## config.mk

```make
export PLATFORM = asap7
export DESIGN_NAME = instruction_decode
export DESIGN_NICKNAME = d
export VERILOG_FILES = /design/src/rtl/instruction_decode.sv
export SDC_FILE = /design/constraint.sdc
export NUM_CORES = 2
export LEC_CHECK = 0
export BUFFER_PORTS_ARGS = -buffer_cell BUFx3_ASAP7_75t_R
export CAP_MARGIN = 5
export CELL_PAD_IN_SITES_DETAIL_PLACEMENT = 1
export CELL_PAD_IN_SITES_GLOBAL_PLACEMENT = 1
export CORE_ASPECT_RATIO = 1.75
export CORE_MARGIN = 1
export CORE_UTILIZATION = 40
export CORNER = TC
export CTS_CLUSTER_DIAMETER = 20
export DETAILED_ROUTE_END_ITERATION = 8
export PLACE_DENSITY_LB_ADDON = 0.05
export RECOVER_POWER = 25
export SETUP_SLACK_MARGIN = 50.0
export SLEW_MARGIN = 15
export SYNTH_ARGS = -nofsm -noshare
export SYNTH_HDL_FRONTEND = slang
export SYNTH_SLANG_ARGS = --single-unit
```

## constraint.sdc

```tcl
# times in ps, capacitances in fF
create_clock -name clk -period 3270 [get_ports clk]
set_input_delay 327 -clock clk [delete_from_list [all_inputs] [get_ports clk]]
set_output_delay 327 -clock clk [all_outputs]
set_load 1 [all_outputs]
```

## src/rtl/instruction_decode.sv

```systemverilog
// Decode stage: register file, main control decode, immediate/jump formation, and the
// ID/EX pipeline register with stall and flush.
module instruction_decode #(
  parameter int unsigned DATA_WIDTH = 32,
  parameter int unsigned REG_COUNT  = 32
) (
  input  logic                  clk,
  input  logic                  rst,
  input  logic [31:0]           if_instruction,
  input  logic [31:0]           if_next_address,
  input  logic                  if_valid,
  input  logic                  stall,
  input  logic                  flush,
  input  logic                  wb_reg_write,
  input  logic [4:0]            wb_write_reg,
  input  logic [DATA_WIDTH-1:0] wb_write_data,
  output logic                  id_valid,
  output logic [31:0]           id_next_address,
  output logic [DATA_WIDTH-1:0] id_read_data_1,
  output logic [DATA_WIDTH-1:0] id_read_data_2,
  output logic [31:0]           id_sign_ext_imm,
  output logic [31:0]           id_jump_address,
  output logic [4:0]            id_rs,
  output logic [4:0]            id_rt,
  output logic [4:0]            id_rd,
  output logic [4:0]            id_shamt,
  output logic [5:0]            id_funct,
  output logic                  id_reg_dst,
  output logic                  id_alu_src,
  output logic                  id_mem_to_reg,
  output logic                  id_reg_write,
  output logic                  id_mem_read,
  output logic                  id_mem_write,
  output logic                  id_branch,
  output logic                  id_jump,
  output logic [1:0]            id_alu_op,
  output logic                  id_illegal
);

  localparam logic [5:0] OpRtype = 6'b000000;
  localparam logic [5:0] OpJ     = 6'b000010;
  localparam logic [5:0] OpBeq   = 6'b000100;
  localparam logic [5:0] OpAddi  = 6'b001000;
  localparam logic [5:0] OpLw    = 6'b100011;
  localparam logic [5:0] OpSw    = 6'b101011;

  localparam logic [1:0] AluAdd   = 2'b00;
  localparam logic [1:0] AluSub   = 2'b01;
  localparam logic [1:0] AluFunct = 2'b10;

  typedef struct packed {
    logic       reg_dst;
    logic       alu_src;
    logic       mem_to_reg;
    logic       reg_write;
    logic       mem_read;
    logic       mem_write;
    logic       branch;
    logic       jump;
    logic [1:0] alu_op;
    logic       illegal;
  } ctrl_t;

  // Instruction fields
  logic [5:0] opcode;
  logic [4:0] rs;
  logic [4:0] rt;
  logic [4:0] rd;
  logic [4:0] shamt;
  logic [5:0] funct;
  logic [15:0] imm;
  logic [25:0] target;

  assign opcode = if_instruction[31:26];
  assign rs     = if_instruction[25:21];
  assign rt     = if_instruction[20:16];
  assign rd     = if_instruction[15:11];
  assign shamt  = if_instruction[10:6];
  assign funct  = if_instruction[5:0];
  assign imm    = if_instruction[15:0];
  assign target = if_instruction[25:0];

  // Register file
  logic [DATA_WIDTH-1:0] rf_q [REG_COUNT];
  logic                  rf_we;
  logic [DATA_WIDTH-1:0] rs_data;
  logic [DATA_WIDTH-1:0] rt_data;

  assign rf_we = wb_reg_write && (wb_write_reg != 5'd0);

  always_ff @(posedge clk or posedge rst) begin
    if (rst) begin
      for (int i = 0; i < REG_COUNT; i++) begin
        rf_q[i] <= '0;
      end
    end else if (rf_we) begin
      rf_q[wb_write_reg] <= wb_write_data;
    end
  end

  // Write-first: a same-edge write-back to a source register is forwarded into ID/EX.
  always_comb begin
    rs_data = rf_q[rs];
    if (rs == 5'd0) begin
      rs_data = '0;
    end else if (rf_we && (wb_write_reg == rs)) begin
      rs_data = wb_write_data;
    end
  end

  always_comb begin
    rt_data = rf_q[rt];
    if (rt == 5'd0) begin
      rt_data = '0;
    end else if (rf_we && (wb_write_reg == rt)) begin
      rt_data = wb_write_data;
    end
  end

  // Main control decode
  ctrl_t dec_ctrl;

  always_comb begin
    dec_ctrl = '0;
    case (opcode)
      OpRtype: begin
        dec_ctrl.reg_dst   = 1'b1;
        dec_ctrl.reg_write = 1'b1;
        dec_ctrl.alu_op    = AluFunct;
      end
      OpLw: begin
        dec_ctrl.alu_src    = 1'b1;
        dec_ctrl.mem_to_reg = 1'b1;
        dec_ctrl.reg_write  = 1'b1;
        dec_ctrl.mem_read   = 1'b1;
        dec_ctrl.alu_op     = AluAdd;
      end
      OpSw: begin
        dec_ctrl.alu_src   = 1'b1;
        dec_ctrl.mem_write = 1'b1;
        dec_ctrl.alu_op    = AluAdd;
      end
      OpBeq: begin
        dec_ctrl.branch = 1'b1;
        dec_ctrl.alu_op = AluSub;
      end
      OpAddi: begin
        dec_ctrl.alu_src   = 1'b1;
        dec_ctrl.reg_write = 1'b1;
        dec_ctrl.alu_op    = AluAdd;
      end
      OpJ: begin
        dec_ctrl.jump = 1'b1;
      end
      default: begin
        dec_ctrl.illegal = 1'b1;
      end
    endcase
  end

  // ID/EX pipeline register
  logic                  valid_q,     valid_d;
  logic [31:0]           next_addr_q, next_addr_d;
  logic [DATA_WIDTH-1:0] rd1_q,       rd1_d;
  logic [DATA_WIDTH-1:0] rd2_q,       rd2_d;
  logic [31:0]           imm_q,       imm_d;
  logic [31:0]           jaddr_q,     jaddr_d;
  logic [4:0]            rs_q,        rs_d;
  logic [4:0]            rt_q,        rt_d;
  logic [4:0]            rd_q,        rd_d;
  logic [4:0]            shamt_q,     shamt_d;
  logic [5:0]            funct_q,     funct_d;
  ctrl_t                 ctrl_q,      ctrl_d;

  always_comb begin
    valid_d     = valid_q;
    next_addr_d = next_addr_q;
    rd1_d       = rd1_q;
    rd2_d       = rd2_q;
    imm_d       = imm_q;
    jaddr_d     = jaddr_q;
    rs_d        = rs_q;
    rt_d        = rt_q;
    rd_d        = rd_q;
    shamt_d     = shamt_q;
    funct_d     = funct_q;
    ctrl_d      = ctrl_q;
    if (flush) begin
      // Data fields are don't-care on a bubble; holding them saves toggling.
      valid_d = 1'b0;
      ctrl_d  = '0;
    end else if (!stall) begin
      valid_d     = if_valid;
      next_addr_d = if_next_address;
      rd1_d       = rs_data;
      rd2_d       = rt_data;
      imm_d       = {{16{imm[15]}}, imm};
      jaddr_d     = {if_next_address[31:28], target, 2'b00};
      rs_d        = rs;
      rt_d        = rt;
      rd_d        = rd;
      shamt_d     = shamt;
      funct_d     = funct;
      ctrl_d      = if_valid ? dec_ctrl : '0;
    end
  end

  always_ff @(posedge clk or posedge rst) begin
    if (rst) begin
      valid_q     <= 1'b0;
      next_addr_q <= '0;
      rd1_q       <= '0;
      rd2_q       <= '0;
      imm_q       <= '0;
      jaddr_q     <= '0;
      rs_q        <= '0;
      rt_q        <= '0;
      rd_q        <= '0;
      shamt_q     <= '0;
      funct_q     <= '0;
      ctrl_q      <= '0;
    end else begin
      valid_q     <= valid_d;
      next_addr_q <= next_addr_d;
      rd1_q       <= rd1_d;
      rd2_q       <= rd2_d;
      imm_q       <= imm_d;
      jaddr_q     <= jaddr_d;
      rs_q        <= rs_d;
      rt_q        <= rt_d;
      rd_q        <= rd_d;
      shamt_q     <= shamt_d;
      funct_q     <= funct_d;
      ctrl_q      <= ctrl_d;
    end
  end

  assign id_valid        = valid_q;
  assign id_next_address = next_addr_q;
  assign id_read_data_1  = rd1_q;
  assign id_read_data_2  = rd2_q;
  assign id_sign_ext_imm = imm_q;
  assign id_jump_address = jaddr_q;
  assign id_rs           = rs_q;
  assign id_rt           = rt_q;
  assign id_rd           = rd_q;
  assign id_shamt        = shamt_q;
  assign id_funct        = funct_q;
  assign id_reg_dst      = ctrl_q.reg_dst;
  assign id_alu_src      = ctrl_q.alu_src;
  assign id_mem_to_reg   = ctrl_q.mem_to_reg;
  assign id_reg_write    = ctrl_q.reg_write;
  assign id_mem_read     = ctrl_q.mem_read;
  assign id_mem_write    = ctrl_q.mem_write;
  assign id_branch       = ctrl_q.branch;
  assign id_jump         = ctrl_q.jump;
  assign id_alu_op       = ctrl_q.alu_op;
  assign id_illegal      = ctrl_q.illegal;

endmodule

```

Word-level counts from Yosys, hierarchy flattened --
Cells that the tools add are included.
Storage, ports and cells: word-level logic and storage cells 109, bits in registers 1204, input bits 107, output and inout bits 198
Operators by class: bitwise gates (word level) 5, reduce and logical (&&, ||, !) cells 12, muxes and demuxes 27, magnitude comparators 4, equal/unequal tests 8
Operators by type and width (number):
- $bwmux 1024 | 1
- $bmux 32 s5 | 2
- $mux 32 | 9
- $demux 32 s5 | 1
- $mux 11 | 3
- $ge 6x6->1 const B | 3
- $not 5->6 | 3
- $eq 6x6->1 const B | 2
- $eq 5x5->1 | 2
- $logic_not 5->1 | 2
- $mux 1 | 10
- $eq 6x2->1 const B | 1
- $eq 6x3->1 const B | 1
- $eq 6x4->1 const B | 1
- $logic_not 6->1 | 1
- $lt 6x1->1 const B | 1
- $reduce_or 3->1 | 2
- $reduce_or 6->1 | 1
- $reduce_bool 5->1 | 1
- $logic_and 1x1->1 | 4
- $pmux 2 s2 | 1
- $ne 2x1->1 const B | 1
- $not 1->1 | 2
- $reduce_and 2->1 | 1

Logic depth before layout (Yosys ltp) --
depth after elaboration 6, depth in mapped cells 10, gate-level depth less buffers 6

Worst setup path before layout --
No wires, ideal clock.
kind in2reg, start point in wb_write_reg[1], end point reg rf_q[64] (netlist name), library setup time 18.8 ps, arrival 561.8 ps, cell stages on the path 8, required time 3251.2 ps, buffers on the path 3, path slack 2689.4 ps, cell sequence BUFx2 > INVx1 > AND3x1 > BUFx2 > NAND2x1 > BUFx2 > NAND2x1 > OA21x2
Between the ends: cells in the longest elaborated chain, start to end 6, elaborated cells between the ends (all ways) 9, classes of those cells order compare: 2; mux: 3; bitwise: 1; reduce/logical: 3
Ends and longest elaborated chain:
- start, declared | line 15 | input logic [4:0] wb_write_reg,
- $not 5->6 (implied by the code) | line 97 | rf_q[wb_write_reg] <= wb_write_data;
- $ge 6x6->1 (implied by the code) or $lt 6x1->1 (tied branches) | line 97
- $logic_and 1x1->1 (implied by the code) | line 97
- $mux 32 (implied by the code) | line 97
- $demux 32 s5 | line 97
- $bwmux 1024 | line 97
- end signal, assigned by index | line 97
- end, declared | line 84 | logic [DATA_WIDTH-1:0] rf_q [REG_COUNT];
Parallel ways exist; a longest one is shown, timed or not. A chain may end at the register's enable or synchronous reset.

==> metrics.md <==
| Metric | Value |
|---|---|
| Compound-cell area share of the yosys netlist | `0.318` |
| Stages on the worst setup path | `5` |
| Clock slew at reported path FFs | `16 ps` |
| Cell at the slowest stage of the critical path | `INVx1` |
| Syn Inst Count | `between 7,000 and 8,000` |
| Final hold violations | `0` |
| Grt total ovfl | `0` |
| Drt wl/cell | `4.20 µm` |
| Hold Crit Start | `id_alu_op[0]$_DFFE_PP0P_` |
| Cell Count, Final, Fillers Out | `~9,300` |
| Dominant cells by area after synthesis | `DFFASRHQNx1 41%, OA21x2 13%, NAND2x1 11%` |
| CP Max Fanout | `124` |
| Actual slew at the worst max-slew pin | `around 840 ps` |
| DIE AREA | `0.00279 mm²` |
| Global-route wire length before repair | `approximately 53,000 µm` |
| Hold_ws | `about 57 ps` |
| Mapped Area | `a little over 0.001 mm²` |
| Port buffer count | `302` |
| Yosys top cell area share | `0.413` |
| Adder-cell area share of the yosys netlist | `0` |
| Max cap viols | `3` |
| Failing checks | `capacitance limit, slew limit` |
| Die Y | `69.2 µm` |
| Commonest non-fill, non-tap cell in the layout | `NAND2x1` |
| Clock Latency Late Sink | `107 ps` |
| Layout fillers | `roughly 16,000` |
| Post-synth top flop | `DFFASRHQNx1` |
| # diodes | `0` |
| Setup-failing EPs final | `0` |
| Starting Density | `0.402` |
| Largest family of logic cells by synthesized area | `compound AO/OA/AOI/OAI gates` |
| P per Cell Area | `roughly 1200 mW/mm²` |
| DRT antenna net count | `0` |
| WS Path Type | `in2async` |
| Area of the multi-input gates | `between 500 and 600 µm²` |
| Core Region | `about 0.0026 mm²` |
| Leak | `approximately 0.78 µW` |
| Run status | `finished, violations left` |
| Tot GR Track Use | `0.161` |
| Hold buffers post-CTS | `0` |
| Final Max Tran Viols | `just under 400` |
| M2 Wirelength | `between 10,000 and 15,000 µm` |
| Vias in the first global route | `72,929` |
| Worst-path cell chain | `BUFx2 > INVx1 > BUFx2 > BUFx3 > BUFx3` |
| Hold Crit Class | `reg2reg` |
| Post-CTS resize count | `0` |
| Largest net degree at the start of global routing | `about 160` |
| M4 WL | `around 3800 µm` |
| Simple-gate share of the synthesized area | `0.172` |
| Fmax | `between 800 and 900 MHz` |
| Syn Area/Cell | `between 0.1 and 0.15 µm²` |
| Clock Sinks | `1,123` |
| TNS Setup | `0 ps` |
| Critical R2R Capture | `id_read_data_1[14]$_DFFE_PP0P_` |
| Number of CTS-inserted buffers | `60` |
| Internal reg-to-reg setup slack | `2987 ps` |
| Post-CTS Repair Setup Buffers | `0` |
| H-tree depth | `2` |
| Worst Setup Start Kind | `input pin` |
| Ys Warns | `1` |
| Crit path required time | `approximately 3400 ps` |
| Top delay family on crit path | `buffers and inverters` |
| CTS tree | `done` |
| Period utilization | `0.374` |
| Drt pass-1 iters | `6` |
| WP data arrival | `approximately 1300 ps` |
| Period minus WS final | `about 1200 ps` |
| Rel. slew slack | `-1.61` |
| Final GP Congestion | `between 0.5 and 0.6` |
| # rows | `248` |
| Top reg by flops | `rf_q` |
| Io pins | `305` |
| FF-to-FF path depth | `6` |
| Synth cell types | `38` |
| Cell taking the most area after synthesis | `DFFASRHQNx1` |
| Crit end category | `asynchronous set/reset pin` |
| DR vias | `between 80,000 and 90,000` |
| Clock tree buffer depth | `3` |
| Sequential share of the synthesized area | `0.413` |
| Peak VDD IR | `around 0.51 mV` |
| DR iter-0 viols | `roughly 1,900` |
| Residual DRC | `0` |
| M3 Routed Length | `20,800 µm` |
| Asr flop ratio synth | `1.00` |
| Die extent in x | `a little over 40 µm` |
| Vias per cell | `9.09` |
| Root buffer cell | `BUFx16f` |
| Max Clock Skew | `~13 ps` |
| Most frequent cells in the layout | `1,355 x NAND2x1, 1,342 x OA21x2, 1,123 x DFFASRHQNx1, 1,123 x TIEHIx1, 764 x AO21x1` |
| Count of buffer and inverter cells on the critical path | `5` |
| Sequential Area | `between 400 and 500 µm²` |
| P&R area growth vs syn | `7.61%` |
| RSZ-0062 raised after global routing | `false` |
| Xor/xnor share of the synthesized area | `0.00155` |
| Max reg flops | `approximately 1,000` |
| R2R Path Start | `rf_q[910]$_DFFE_PP0P_` |
| CP peak stage delay | `~300 ps` |
| Fraction of layout cells with a size suffix above 1 | `0.331` |
| Crit path launch | `rst` |
| Placed Instances | `just over 9,000` |
| Synth Register Bits | `~1,100` |
| Crit path capture | `rf_q[149]$_DFFE_PP0P_` |
| Layout Nets | `about 8,700` |
| Wirelength, routed | `between 30,000 and 40,000 µm` |
| DP HPWL | `approximately 22,000 µm` |
per-stage QoR:
stage               area [µm²]  setup slack [ps]  power (µW)  utilization
floorplan                 1080              1369         912            -
global placement          1070              2357         961        0.419
detailed placement        1070              2360         965        0.419
CTS                       1110              2484        1330        0.431
global route              1110              2036        1360        0.432
finish                    1110              2047        1330        0.432
routing by layer:
layer,global-route usage,vias up
M1,-,27108
M2,0.359,51103
M3,0.369,5810
M4,0.0292,401
M5,0.0215,4
M6,0,0
M7,0,-
layout make-up:
class	instances	share of cell area
Multi-Input combinational cell	5141	0.457
Sequential cell	1123	0.384
Tie cell	1125	0.0443
Timing Repair Buffer	463	0.0412
Inverter	707	0.0281
Clock buffer	95	0.0280
Tap cell	621	0.0163
Clock inverter	14	0.00105
power breakdown:
group	internal, µW	leakage [µW]	switching [µW]
registers	477	0.211	67.0
logic	224	0.515	194
clock network	211	0.0505	155
how the worst min path moves through the flow:
stage / end / cells past startpoint
floorplan: id_alu_op[0]$_DFFE_PP0P_ / 1
global placement: id_alu_op[0]$_DFFE_PP0P_ / 1
detailed placement: id_alu_op[0]$_DFFE_PP0P_ / 1
CTS: id_alu_op[0]$_DFFE_PP0P_ / 1
global route: id_alu_op[0]$_DFFE_PP0P_ / 1
finish: id_alu_op[0]$_DFFE_PP0P_ / 1
cells in the mapped netlist, types with 12 or more instances:
| cell type | n |
|---|---|
| INVx1 | 702 |
| BUFx3 | 87 |
| AO21x1 | 764 |
| AND3x1 | 67 |
| NOR2x1 | 177 |
| OA33x2 | 32 |
| OA21x2 | 1342 |
| AOI211x1 | 38 |
| BUFx2 | 756 |
| OA211x2 | 706 |
| AO221x1 | 116 |
| OR2x2 | 93 |
| BUFx4f | 12 |
| AO32x1 | 47 |
| OA22x2 | 15 |
| NAND2x1 | 1355 |
| AND2x2 | 74 |
| DFFASRHQNx1 | 1123 |
| OR3x1 | 219 |
| OAI21x1 | 28 |
| OR5x1 | 16 |
| OR4x1 | 12 |
worst register-to-register path: cells and delay by family, from the launching register on:
family / cells / stage delay [ps]
flops: 1 / 73
simple gates: 1 / 12
compound gates: 5 / 190
logic make-up (layout without fill, tap and decap cells):
logic type | count (synthesis) | after routing
AOI/OAI and AO/OA | 3108 | 3108
and+or+nand+nor | 2023 | 2023
buffers and inverters | 1577 | 1279
DFF | 1123 | 1123
xor gates and xnor gates | 10 | 10
other | 2 | 1125
No activity file was read; power rests on OpenSTA's default activity.
